--- src/rtl/backbone_pkg.sv ---
`default_nettype none
// ============================================================================
// Module   : backbone_pkg
// Brief    : Shared scheduler state encoding and tile request record.
// Revision : 1.0
// ============================================================================
package backbone_pkg;

    localparam int unsigned C_ROWS  = 16;
    localparam int unsigned C_COLS  = 16;
    localparam int unsigned C_K_MAX = 2048;
    localparam int unsigned C_DIM_W = 16;
    localparam int unsigned C_MT_W  = $clog2(C_ROWS + 1);
    localparam int unsigned C_NT_W  = $clog2(C_COLS + 1);
    localparam int unsigned C_KT_W  = $clog2(C_K_MAX + 1);

    typedef enum logic [3:0] {
        S_IDLE    = 4'd0,
        S_LD_REQ  = 4'd1,
        S_LD_WAIT = 4'd2,
        S_START   = 4'd3,
        S_RUN     = 4'd4,
        S_ST_REQ  = 4'd5,
        S_ST_WAIT = 4'd6,
        S_NEXT    = 4'd7,
        S_FIN     = 4'd8
    } sched_state_t;

    // Tile descriptor exchanged with the tile DMA and the store unit.
    typedef struct packed {
        logic [C_DIM_W-1:0] m0;
        logic [C_DIM_W-1:0] n0;
        logic [C_DIM_W-1:0] k0;
        logic [C_MT_W-1:0]  mt;
        logic [C_NT_W-1:0]  nt;
        logic [C_KT_W-1:0]  kt;
        logic               accum;
    } tile_req_t;

endpackage
`default_nettype wire

--- src/rtl/tile_index_gen.sv ---
`default_nettype none
// ============================================================================
// Module   : tile_index_gen
// Brief    : m/n/k tile origin counters (k innermost) with min() extents.
// Revision : 1.0
// ============================================================================
module tile_index_gen #(
    parameter int unsigned ROWS  = 16,
    parameter int unsigned COLS  = 16,
    parameter int unsigned K_MAX = 2048,
    parameter int unsigned DIM_W = 16,
    localparam int unsigned MT_W = $clog2(ROWS + 1),
    localparam int unsigned NT_W = $clog2(COLS + 1),
    localparam int unsigned KT_W = $clog2(K_MAX + 1)
) (
    input  logic             clk,
    input  logic             rst_n,
    input  logic             load_i,
    input  logic             advance_i,
    input  logic [DIM_W-1:0] dim_m_i,
    input  logic [DIM_W-1:0] dim_n_i,
    input  logic [DIM_W-1:0] dim_k_i,
    output logic [DIM_W-1:0] m0_o,
    output logic [DIM_W-1:0] n0_o,
    output logic [DIM_W-1:0] k0_o,
    output logic [MT_W-1:0]  mt_o,
    output logic [NT_W-1:0]  nt_o,
    output logic [KT_W-1:0]  kt_o,
    output logic             last_o
);
    typedef logic [DIM_W:0] ext_t;

    localparam ext_t             C_ROWS_X = ext_t'(ROWS);
    localparam ext_t             C_COLS_X = ext_t'(COLS);
    localparam ext_t             C_KMAX_X = ext_t'(K_MAX);
    localparam logic [DIM_W-1:0] C_MSTEP  = DIM_W'(ROWS);
    localparam logic [DIM_W-1:0] C_NSTEP  = DIM_W'(COLS);
    localparam logic [DIM_W-1:0] C_KSTEP  = DIM_W'(K_MAX);

    logic [DIM_W-1:0] dim_m_q, dim_n_q, dim_k_q;
    logic [DIM_W-1:0] m0_q, n0_q, k0_q;
    ext_t             w_rem_m, w_rem_n, w_rem_k;
    logic             w_last_m, w_last_n, w_last_k;

    // One extra bit keeps the remainder exact up to dimension 2^DIM_W-1.
    assign w_rem_m  = {1'b0, dim_m_q} - {1'b0, m0_q};
    assign w_rem_n  = {1'b0, dim_n_q} - {1'b0, n0_q};
    assign w_rem_k  = {1'b0, dim_k_q} - {1'b0, k0_q};
    assign w_last_m = (w_rem_m <= C_ROWS_X);
    assign w_last_n = (w_rem_n <= C_COLS_X);
    assign w_last_k = (w_rem_k <= C_KMAX_X);

    assign mt_o   = w_last_m ? w_rem_m[MT_W-1:0] : MT_W'(ROWS);
    assign nt_o   = w_last_n ? w_rem_n[NT_W-1:0] : NT_W'(COLS);
    assign kt_o   = w_last_k ? w_rem_k[KT_W-1:0] : KT_W'(K_MAX);
    assign last_o = w_last_m & w_last_n & w_last_k;
    assign m0_o   = m0_q;
    assign n0_o   = n0_q;
    assign k0_o   = k0_q;

    always_ff @(posedge clk) begin
        if (!rst_n) begin
            dim_m_q <= '0;
            dim_n_q <= '0;
            dim_k_q <= '0;
            m0_q    <= '0;
            n0_q    <= '0;
            k0_q    <= '0;
        end else if (load_i) begin
            dim_m_q <= dim_m_i;
            dim_n_q <= dim_n_i;
            dim_k_q <= dim_k_i;
            m0_q    <= '0;
            n0_q    <= '0;
            k0_q    <= '0;
        end else if (advance_i) begin
            if (!w_last_k) begin
                k0_q <= k0_q + C_KSTEP;
            end else begin
                k0_q <= '0;
                if (!w_last_n) begin
                    n0_q <= n0_q + C_NSTEP;
                end else begin
                    n0_q <= '0;
                    m0_q <= w_last_m ? '0 : m0_q + C_MSTEP;
                end
            end
        end
    end

endmodule
`default_nettype wire

--- src/rtl/gemm_tile_scheduler.sv ---
`default_nettype none
// ============================================================================
// Module   : gemm_tile_scheduler
// Brief    : Walks a full GEMM as core-sized tiles: load, launch, store.
// Revision : 1.0
// ============================================================================
module gemm_tile_scheduler
    import backbone_pkg::*;
#(
    parameter int unsigned ROWS  = 16,
    parameter int unsigned COLS  = 16,
    parameter int unsigned K_MAX = 2048,
    parameter int unsigned DIM_W = 16,
    localparam int unsigned MT_W = $clog2(ROWS + 1),
    localparam int unsigned NT_W = $clog2(COLS + 1),
    localparam int unsigned KT_W = $clog2(K_MAX + 1)
) (
    input  logic             clk,
    input  logic             rst_n,
    input  logic             cmd_valid,
    output logic             cmd_ready,
    input  logic [DIM_W-1:0] cmd_m,
    input  logic [DIM_W-1:0] cmd_n,
    input  logic [DIM_W-1:0] cmd_k,
    output logic             ld_req_valid,
    input  logic             ld_req_ready,
    output logic [DIM_W-1:0] ld_req_m0,
    output logic [DIM_W-1:0] ld_req_n0,
    output logic [DIM_W-1:0] ld_req_k0,
    output logic [MT_W-1:0]  ld_req_mt,
    output logic [NT_W-1:0]  ld_req_nt,
    output logic [KT_W-1:0]  ld_req_kt,
    input  logic             ld_done,
    output logic             core_start,
    output logic [MT_W-1:0]  core_cfg_m,
    output logic [NT_W-1:0]  core_cfg_n,
    output logic [KT_W-1:0]  core_cfg_k,
    input  logic             core_done,
    output logic             st_req_valid,
    input  logic             st_req_ready,
    output logic [DIM_W-1:0] st_req_m0,
    output logic [DIM_W-1:0] st_req_n0,
    output logic [MT_W-1:0]  st_req_mt,
    output logic [NT_W-1:0]  st_req_nt,
    output logic             st_req_accum,
    input  logic             st_done,
    output logic             busy,
    output logic             done,
    output logic             err_zero
);
    sched_state_t     state_q, state_d;
    logic             err_q, err_d;
    logic [MT_W-1:0]  cfg_m_q;
    logic [NT_W-1:0]  cfg_n_q;
    logic [KT_W-1:0]  cfg_k_q;
    logic             w_load, w_advance, w_cfg_load, w_zero, w_last;
    logic [DIM_W-1:0] w_m0, w_n0, w_k0;
    logic [MT_W-1:0]  w_mt;
    logic [NT_W-1:0]  w_nt;
    logic [KT_W-1:0]  w_kt;

    tile_index_gen #(
        .ROWS  (ROWS),
        .COLS  (COLS),
        .K_MAX (K_MAX),
        .DIM_W (DIM_W)
    ) u_idx (
        .clk       (clk),
        .rst_n     (rst_n),
        .load_i    (w_load),
        .advance_i (w_advance),
        .dim_m_i   (cmd_m),
        .dim_n_i   (cmd_n),
        .dim_k_i   (cmd_k),
        .m0_o      (w_m0),
        .n0_o      (w_n0),
        .k0_o      (w_k0),
        .mt_o      (w_mt),
        .nt_o      (w_nt),
        .kt_o      (w_kt),
        .last_o    (w_last)
    );

    assign w_zero = (cmd_m == '0) || (cmd_n == '0) || (cmd_k == '0);

    always_comb begin
        state_d    = state_q;
        err_d      = err_q;
        w_load     = 1'b0;
        w_advance  = 1'b0;
        w_cfg_load = 1'b0;
        unique case (state_q)
            S_IDLE: begin
                if (cmd_valid) begin
                    w_load = 1'b1;
                    err_d  = w_zero;
                    // A zero-size command passes through NEXT so done lands two cycles after accept.
                    state_d = w_zero ? S_NEXT : S_LD_REQ;
                end
            end
            S_LD_REQ:  if (ld_req_ready) state_d = S_LD_WAIT;
            S_LD_WAIT: begin
                if (ld_done) begin
                    w_cfg_load = 1'b1;
                    state_d    = S_START;
                end
            end
            S_START:   state_d = S_RUN;
            S_RUN:     if (core_done) state_d = S_ST_REQ;
            S_ST_REQ:  if (st_req_ready) state_d = S_ST_WAIT;
            S_ST_WAIT: if (st_done) state_d = S_NEXT;
            S_NEXT: begin
                w_advance = ~err_q;
                state_d   = (err_q || w_last) ? S_FIN : S_LD_REQ;
            end
            S_FIN:     state_d = S_IDLE;
            default:   state_d = S_IDLE;
        endcase
    end

    always_ff @(posedge clk) begin
        if (!rst_n) begin
            state_q <= S_IDLE;
            err_q   <= 1'b0;
            cfg_m_q <= '0;
            cfg_n_q <= '0;
            cfg_k_q <= '0;
        end else begin
            state_q <= state_d;
            err_q   <= err_d;
            if (w_cfg_load) begin
                cfg_m_q <= w_mt;
                cfg_n_q <= w_nt;
                cfg_k_q <= w_kt;
            end
        end
    end

    assign cmd_ready    = (state_q == S_IDLE) & rst_n;
    assign ld_req_valid = (state_q == S_LD_REQ);
    assign core_start   = (state_q == S_START);
    assign st_req_valid = (state_q == S_ST_REQ);
    assign done         = (state_q == S_FIN);
    assign err_zero     = (state_q == S_FIN) & err_q;
    assign busy         = (state_q != S_IDLE);

    assign ld_req_m0    = w_m0;
    assign ld_req_n0    = w_n0;
    assign ld_req_k0    = w_k0;
    assign ld_req_mt    = w_mt;
    assign ld_req_nt    = w_nt;
    assign ld_req_kt    = w_kt;
    assign core_cfg_m   = cfg_m_q;
    assign core_cfg_n   = cfg_n_q;
    assign core_cfg_k   = cfg_k_q;
    assign st_req_m0    = w_m0;
    assign st_req_n0    = w_n0;
    assign st_req_mt    = w_mt;
    assign st_req_nt    = w_nt;
    assign st_req_accum = (w_k0 != '0);

endmodule
`default_nettype wire

--- config.mk ---
export PLATFORM = asap7
export DESIGN_NAME = gemm_tile_scheduler
export DESIGN_NICKNAME = d
export VERILOG_FILES = /design/src/rtl/backbone_pkg.sv /design/src/rtl/tile_index_gen.sv /design/src/rtl/gemm_tile_scheduler.sv
export SDC_FILE = /design/constraint.sdc
export NUM_CORES = 1
export LEC_CHECK = 0
export ABC_AREA = 0
export BUFFER_PORTS_ARGS = -buffer_cell BUFx2_ASAP7_75t_R
export CORE_ASPECT_RATIO = 0.7
export CORE_MARGIN = 1.2
export CORE_UTILIZATION = 48
export CORNER = TC
export CTS_BUF_LIST = BUFx4_ASAP7_75t_R
export CTS_CLUSTER_SIZE = 16
export DETAILED_ROUTE_END_ITERATION = 6
export GPL_ROUTABILITY_DRIVEN = 1
export PLACE_DENSITY = 0.8
export SYNTH_ARGS = -nofsm -noshare
export SYNTH_HDL_FRONTEND = slang
export SYNTH_SLANG_ARGS = --single-unit
export TNS_END_PERCENT = 5
--- constraint.sdc ---
# times in ps, capacitances in fF
create_clock -name clk -period 970 [get_ports clk]
set_clock_uncertainty 15 [all_clocks]
set_input_delay 194 -clock clk [delete_from_list [all_inputs] [get_ports clk]]
set_output_delay 194 -clock clk [all_outputs]
set_load 3 [all_outputs]
After elaboration in Yosys (flattened, before gate mapping) --
Cells that the tools add are included.
Storage, ports and cells: logic and storage cells 74, register bits after elaboration 123, bits of input ports 56
Operators by class: magnitude comparators 3, eq/ne operators 14, muxes and demuxes 20, bitwise operators 6, $add $sub $neg 6, reductions and logical operators 14
Operators with widths (number):
- 16-bit by 16-bit subtractor with 17-bit output | 3
- 16-bit logical NOT | 3
- 16-bit two-way mux | 3
- 17-bit by 5-bit less-or-equal comparator with 1-bit output, second input constant | 2
- 16-bit by 5-bit adder with 16-bit output, second input constant | 2
- 4-bit case mux with 8 select lines | 1
- 4-bit two-way mux | 7
- 17-bit by 12-bit less-or-equal comparator with 1-bit output, second input constant | 1
- 16-bit by 12-bit adder with 16-bit output, second input constant | 1
- 4-bit by 3-bit == test with 1-bit output, second input constant | 4
- 16-bit nonzero test | 1
- 12-bit two-way mux | 1
- 5-bit two-way mux | 2
- 4-bit by 2-bit == test with 1-bit output, second input constant | 2
- 2-bit inequality test, second input constant | 4
- 6-bit AND reduction | 1
- 1-bit two-way mux | 5
- 1-bit AND | 4
- 4-bit by 1-bit == test with 1-bit output, second input constant | 1
- 4-bit == test, second input constant | 1
- 4-bit logical NOT | 1
- 2-bit by 1-bit inequality test with 1-bit output, second input constant | 2
- 2-bit AND reduction | 2
- 4-bit nonzero test | 1
- 5 further kinds | 8

Longest topological paths before layout --
Gate-level depths: netlist (run 1).
depth after elaboration 7, gate-level depth with buffers 14, gate-level depth less buffers 10

By module --
Synthesis (run 1) repeated with hierarchy kept, for this count alone.
Second synthesis, totals: cell total of the unflattened synthesis 868, area, all modules 105.122 sq um
Modules (own cells, without submodules):
- tile_index_gen | cells each 646, times used 1, area each 79.796 sq um
- gemm_tile_scheduler | cells each 222, times used 1, area each 25.325 sq um

Least setup slack after synthesis (run 1) --
OpenSTA, ideal clock, no wires.
path kind register to output, from register u_idx.m0_q[9], in the netlist u_idx.m0_o[9], to output port st_req_mt[0], cell stages (with the launch flop) 11, path buffers 1, path slack 365.5 ps, data required time 761.0 ps, data arrival time 395.5 ps, path through DFFHQNx1 INVx1 AO211x2 OA211x2 AOI21x1 XNOR2x2 AND5x1 AND5x1 AND3x2 AND2x2 BUFx2
On the way: word-level cells in the longest chain between the ends 3
RTL lines:
- start: declaration | line tile_index_gen.sv:41 | logic [DIM_W-1:0] m0_q, n0_q, k0_q;
- start signal: assignment | line tile_index_gen.sv:85 | m0_q <= w_last_m ? '0 : m0_q + C_MSTEP;
- 16-bit by 16-bit subtractor with 17-bit output | line tile_index_gen.sv:46 | assign w_rem_m = {1'b0, dim_m_q} - {1'b0, m0_q};
- 17-bit by 5-bit less-or-equal comparator with 1-bit output | line tile_index_gen.sv:49 | assign w_last_m = (w_rem_m <= C_ROWS_X);
- 5-bit two-way mux | line tile_index_gen.sv:53 | assign mt_o = w_last_m ? w_rem_m[MT_W-1:0] : MT_W'(ROWS);
- end: declaration | line gemm_tile_scheduler.sv:43 | output logic [MT_W-1:0] st_req_mt,
Every way passes these cells.

Worst setup path after layout (run 1) --
from register u_idx.n0_q[6], in the netlist u_idx.n0_o[6], to output port ld_req_nt[1]
On the way: word-level cells in the longest chain between the ends 3
RTL lines:
- start: declaration | line tile_index_gen.sv:41
- start signal: assignment | line tile_index_gen.sv:82 | n0_q <= n0_q + C_NSTEP;
- 16-bit by 16-bit subtractor with 17-bit output | line tile_index_gen.sv:47 | assign w_rem_n = {1'b0, dim_n_q} - {1'b0, n0_q};
- 17-bit by 5-bit less-or-equal comparator with 1-bit output | line tile_index_gen.sv:50 | assign w_last_n = (w_rem_n <= C_COLS_X);
- 5-bit two-way mux | line tile_index_gen.sv:54 | assign nt_o = w_last_n ? w_rem_n[NT_W-1:0] : NT_W'(COLS);
- end: declaration | line gemm_tile_scheduler.sv:31 | output logic [NT_W-1:0] ld_req_nt,
Every way passes these cells.

==> results of run 1 <==
sequential cells by signal, indices dropped and copies added, names as in the netlist, 12 cells and up:
signal / cells
u_idx.dim_m_q: 16
u_idx.dim_k_q: 16
core_cfg_k: 12
u_idx.n0_o: 12
u_idx.dim_n_q: 16
u_idx.m0_o: 12
cell usage in the layout (no fill, tap or decap), types with 3 or more instances in the layout:
master	Yosys	routed
AND5x1	4	4
INVx2	5	5
XNOR2x2	36	36
AO21x1	26	26
AND2x2	36	36
TIELOx1	1	27
OR3x1	26	26
OA211x2	30	30
OR5x1	11	11
BUFx2	94	170
INVx1	117	117
AND3x1	46	46
AO221x1	7	7
AND4x1	12	12
OAI21x1	13	13
OR4x1	19	19
MAJx2	11	11
OA21x2	10	10
NOR2x1	26	26
BUFx4	0	9
AOI211x1	4	4
NAND3x1	5	5
NAND2x1	51	51
AOI22x1	3	3
AOI21x1	7	7
AO32x1	54	54
AO22x1	10	10
AO211x2	4	4
XOR2x2	12	12
DFFHQNx1	104	104
OR2x2	11	11
cells in the mapped netlist, types with 26 or more instances:
library cell / instances / area share [%]
AND2x2: 36 / 3.2
AND3x1: 46 / 4.1
AO21x1: 26 / 2.3
AO32x1: 54 / 6.4
BUFx2: 94 / 6.9
DFFHQNx1: 104 / 31
INVx1: 117 / 5.2
NAND2x1: 51 / 4.5
NOR2x1: 26 / 2.3
OA211x2: 30 / 3.5
OR3x1: 26 / 2.3
XNOR2x2: 36 / 5.9
how the worst max path moves through the flow:
stage | cells after the start | start | endpoint | slack, ps
4_1_cts | 9 | u_idx.n0_o[6] | ld_req_nt[1] | 257
6_report | 9 | u_idx.n0_o[6] | ld_req_nt[1] | 258
3_5_place_dp | 9 | u_idx.n0_o[6] | ld_req_nt[1] | 341
5_1_grt | 9 | u_idx.n0_o[6] | ld_req_nt[1] | 242
3_3_place_gp | 9 | u_idx.n0_o[6] | ld_req_nt[3] | 346
2_1_floorplan | 10 | u_idx.m0_o[9] | st_req_mt[0] | 366
stage by stage:
stage,util [%],worst slack (ps)
final,55.03,257.7
after global placement,53.77,345.9
after detailed placement,53.77,341.0
after CTS,55.03,257.1
after global routing,55.03,241.5
after floorplan,-,365.5
report_power, final:
part	switching [uW]	internal (uW)	leakage (uW)
clock network	54.0	23.7	0.00238
registers	18.7	159	0.0230
logic	125	115	0.0772
total	197	297	0.103
final cells by class:
class | instances | area [um2] | area share, %
tie cells | 27 | 1.181 | 1.083
clock inverters | 7 | 1.575 | 1.444
flip-flops and latches | 104 | 30.33 | 27.82
well taps | 86 | 2.508 | 2.300
clock buffers | 9 | 0.9185 | 0.8426
multi-input cells | 490 | 54.38 | 49.89
repair buffers | 171 | 12.48 | 11.45
inverters | 125 | 5.642 | 5.176
per-layer routing:
| layer | vias to the layer above | global-route usage (%) | part of all wire [%] |
|---|---|---|---|
| M1 | 2985 | - | - |
| M4 | 111 | 3.264 | 13 |
| M5 | 4 | 3.397 | 5.4 |
| M7 | - | 0 | 0 |
| M3 | 597 | 14.42 | 37 |
| M6 | 0 | 0 | 0 |
| M2 | 4066 | 25.65 | 44 |
cell families after synthesis:
group | after synthesis | synth area share, %
adder cells (fa/ha/maj) | 11 | 1.464
buffers and inverters | 230 | 14.06
XOR/XNOR | 50 | 8.161
other | 1 | 0.04435
flip-flops | 104 | 30.75
AO/OA/AOI/OAI | 175 | 21.39
AND/OR/NAND/NOR | 254 | 24.13
worst max-delay path, delay by kind of cell, from the launching register on:
family	cells	cell delay (ps)
AOI/OAI and AO/OA	2	57
xor gates and xnor gates	1	40
buffers and inverters	1	32
DFF	1	85
and+or+nand+nor	5	214
==> results.cfg, run 1 <==
[timing]
fin_crit_sh_pct = 73.44
max_freq_mhz = 1404
relSlewSlack_pct = 37.80
tightest_slew_ps = 199.0
slew_viol_final = 0
rsz0062_at_grt = false
hold_slack_ps = 45.97
period_needed_ps = 712.3
hold_viol = 0
setup-tns-final_ps = 0
setup_viol = 0

[final_layout]
instances_no_fill = 1019
fin_nets = 984
antenna_cells = 0
fin_area_um2 = 109.0
fill_cells = 1074
syn_to_final_growth_pct = 10.54
layout-drive-gt1-share_pct = 38.05

[routing]
drt_iter0_drc = 270
drcViolationCount = 0
dr_wl_m4_um = 294
wl_m2_um = 1002
drt-total-wl_um = 2265
ant_nets = 0
viasPerCell = 7.618
wl_per_cell_um = 2.223
drt_first_pass_iters = 4
num_vias = 7763
m3WireLength_um = 845

[place]
placed_cells = 1003
placed_area_um2 = 106.5
globalplace.congestion = 0.5607
dp_hpwl_um = 1788
io_buffer_count = 170

[synth]
yosys_warnings = 1
async_reset_ff_share_pct = 0
yosysSeqAreaShare_pct = 30.75
ys_ff_latch = 104
syn_area_um2 = 98.62
synth_cells = 825
synth_cell_types = 47
synth_area_per_cell_um2 = 0.1195
ys.flop_type = DFFHQNx1

[clock_tree]
clk_pin_slew_ps = 35
cts.htree.levels = 3
cts_buffers = 9
cts-resized-gates = 0
worstSkewPairLatency_ps = 72
cts_buffer_depth = 2
cts_tree = built
root_buffer = BUFx4
cts_setup_buffers = 0
cts_sinks = 104
ctsHoldBuffers = 0

[worst_setup_path]
crit_chain = XOR2x1 > AO221x1 > AO21x1 > AND3x1 > OR5x1 > OR5x1 > OR4x1 > NOR2x1 > BUFx2
reg2reg_to = u_idx.m0_o[11]
cp-end-kind = output port
critPathRequiredTime_ps = 761
crit_path_max_incr_delay_ps = 85
critPathKind = flip-flop to output port
cp.arrival_ps = 503
path_max_fanout = 9
crit_top_cell = OR5x1
cp-start-kind = flip-flop
rrSetupSlack_ps = 452
cp_slowest_cell = DFFHQNx1
r2r_start = u_idx.n0_o[6]
reg2reg_depth = 10

[floorplan]
coreArea_um2 = 198.1
die_x_um = 19.53
die_h_um = 14.39
start_util_pct = 49.78
rows = 43
dieArea_um2 = 281.1
floorplan.io_pins = 198

[status]
status = finished clean

[worst_hold_path]
hold_start = err_q
hp-class = flip-flop to flip-flop
hold_end = state_q[3]
min_path_cells = 1

[pwr]
p_per_area_mw_per_mm2 = 4540
p_leak_uw = 0.1026
power_uw = 495.0
vdd_drop_max_v = 0.001627

[global_route]
grt_usage_pct = 9.437
grt_pass1_vias = 6787
grt_pass1_wl_um = 3469
grt_max_degree = 58
overflow = 0

[run]
cap_violations = 0
Power figures use the tool's default switching activity.
==> run 2, diff against run 1 <==
Settings changed: ABC_AREA 0 to 1, PLACE_DENSITY 0.8 to 0.82.
Clock period 970 ps to 600 ps, I/O delays scaled along.
==> results.cfg, run 2 <==
[status]
status = finished clean

[timing]
rsz0062_at_grt = false
setup-tns-final_ps = 0
setup_viol = 0
hold_viol = 0
relSlewSlack_pct = 39.70
setup_ws_ps = 16.47
tightest_slew_ps = 193.0
period_needed_ps = 583.5
fin_crit_sh_pct = 97.26
max_freq_mhz = 1714
slew_viol_final = 0

[place]
globalplace.congestion = 0.5699
io_buffer_count = 170
detailedPlace.worstSlack_ps = 69.14
dp_hpwl_um = 1980

[clock_tree]
ctsHoldBuffers = 0
cts_sinks = 104
cts_buffer_depth = 2
cts.htree.levels = 3
clk_pin_slew_ps = 32
cts_buffers = 9
worstSkewPairLatency_ps = 71
cts_tree = built
root_buffer = BUFx4

[synth]
synth_cell_types = 41
yosysMostFrequentCell = INVx1
synth_top_area_share_pct = 27.43
synthTopCellsByCount = 157 x INVx1, 107 x NOR2x1, 104 x DFFHQNx1
yosys-top-cells-area = DFFHQNx1 27%, NOR2x1 8.5%, INVx1 6.2%
synth_xor_area_share_pct = 8.718
synthSimpleGateAreaFrac_pct = 26.67
synth_cells = 961
synth_fa_ha_area_share_pct = 0.4748
synth_compound_area_share_pct = 22.41
synth_area_per_cell_um2 = 0.1150
async_reset_ff_share_pct = 0
yosys_warnings = 1
ys_ff_latch = 104
ys.flop_type = DFFHQNx1
syn_area_um2 = 110.5
yosys.area.top_type = DFFHQNx1
synth_comb_area_leader = simple AND/OR/NAND/NOR gates
yosysSeqAreaShare_pct = 27.43

[run]
cap_violations = 0

[floorplan]
coreArea_um2 = 224.7
rows = 46
die_h_um = 15.10
start_util_pct = 49.20
floorplan.io_pins = 198
die_x_um = 20.54
dieArea_um2 = 310.1

[routing]
drt-total-wl_um = 2493
drcViolationCount = 0
ant_nets = 0
wl_per_cell_um = 2.115
drt_first_pass_iters = 3
drt_iter0_drc = 150
viasPerCell = 7.148
num_vias = 8428

[global_route]
grt_pass1_wl_um = 3821
grt_pass1_vias = 7485
overflow = 0
grt_max_degree = 51
grt_usage_pct = 9.545

[worst_setup_path]
path_max_fanout = 9
cp_slowest_cell = DFFHQNx1
crit_chain = XNOR2x2 > NAND2x1 > INVx1 > AOI21x1 > OAI21x1 > XOR2x2 > NOR3x1 > NAND2x2 > NOR2x2 > AND2x2 > BUFx2
cp-start-kind = flip-flop
critPathRequiredTime_ps = 465
cp.arrival_ps = 449
crit_path_max_incr_delay_ps = 75
critPathKind = flip-flop to output port
cp-end-kind = output port

[pwr]
vdd_drop_max_v = 0.002301
p_leak_uw = 0.1170
p_per_area_mw_per_mm2 = 8493

[final_layout]
fin_nets = 1138
reg.largest.list = u_idx.dim_k_q x16, u_idx.dim_m_q x16, u_idx.dim_n_q x16
antenna_cells = 0
layout_commonest_cell = BUFx2
syn_to_final_growth_pct = 10.09
layout-drive-gt1-share_pct = 35.88
mostFrequentLayoutCells = 170 x BUFx2, 157 x INVx1, 107 x NOR2x1

[worst_hold_path]
hp-class = flip-flop to flip-flop
## run 2: changes by cell type in the layout (fill, tap and decap cells not counted), sizes merged, moves of 11 or more
| cell | change |
|---|---|
| AND3 | -26 |
| OAI21 | +28 |
| OA21 | +46 |
| NAND2 | +29 |
| XOR2 | +25 |
| AOI21 | +38 |
| OA211 | -29 |
| OR3 | -22 |
| INV | +49 |
| XNOR2 | -15 |
| NOR2 | +89 |
| AO22 | -11 |
## run 2: per-layer routing
metal	wire length, um	GRT usage, %
M2	1007	23.99
M3	1024	16.09
M4	343	3.979
M5	118	2.818
M6	0	0
M7	0	0
## run 2: logic make-up after synthesis
logic type      after synthesis
simple gates                305
buf+inv                     269
compound gates              218
flops                       104
xor+xnor                     60
fa+ha+maj                     4
other cells                   1
## run 2: path summary, 6_finish.rpt
kind                                      from       endpoint  slack, ps  cells past startpoint
worst max register to register  u_idx.k0_o[11]  u_idx.n0_o[8]        136                     12
worst max-delay path             u_idx.n0_o[9]   ld_req_nt[2]         16                     11
worst min register to register           err_q     state_q[3]         49                      1
worst min-delay path                     err_q     state_q[3]         49                      1
## run 2: where the power goes
group	internal, uW	switching (uW)	total (uW)
combinational	250	378	628
sequential	267	30.5	297
clock	32.9	75.6	108
total	549	484	1030
## run 2: worst max-delay path, delay by kind of cell, from the launching register on
kind,cells,cell delay (ps)
AO/OA/AOI/OAI,2,32
XOR/XNOR,2,90
buffers and inverters,2,49
flip-flops,1,75
AND/OR/NAND/NOR,5,128
## run 2: per-stage QoR
| stage | util [%] | cells | hold WS, ps | cell area, um2 | total power, uW |
|---|---|---|---|---|---|
| 3_3_place_gp | 53.12 | 1157 | 45.24 | 119.4 | 925.6 |
| 6_report | 54.17 | 1179 | 48.83 | 121.7 | 1034 |
| 4_1_cts | 53.93 | 1174 | 47.73 | 121.2 | 1033 |
| 3_5_place_dp | 53.12 | 1157 | 48.43 | 119.4 | 930.3 |
| 2_1_floorplan | - | 987 | 42.96 | 111.7 | 855.4 |
| 5_1_grt | 54.17 | 1179 | 49.21 | 121.7 | 1072 |
## run 2: area by class of cell
cell class	count	area, um2
clock buffer	9	0.9185
clock inverter	7	0.8019
fill	1150	103.0
inverter	172	7.917
multi-input combinational	587	64.41
sequential	104	30.37
tap	92	2.683
tie	27	1.181
timing repair buffer	181	13.41
## run 2: repair_timing
item	CTS	global route
setup buffers	1	5
endpoints found under the setup margin	16	8
resized for setup	1	2
pin swaps	1	0
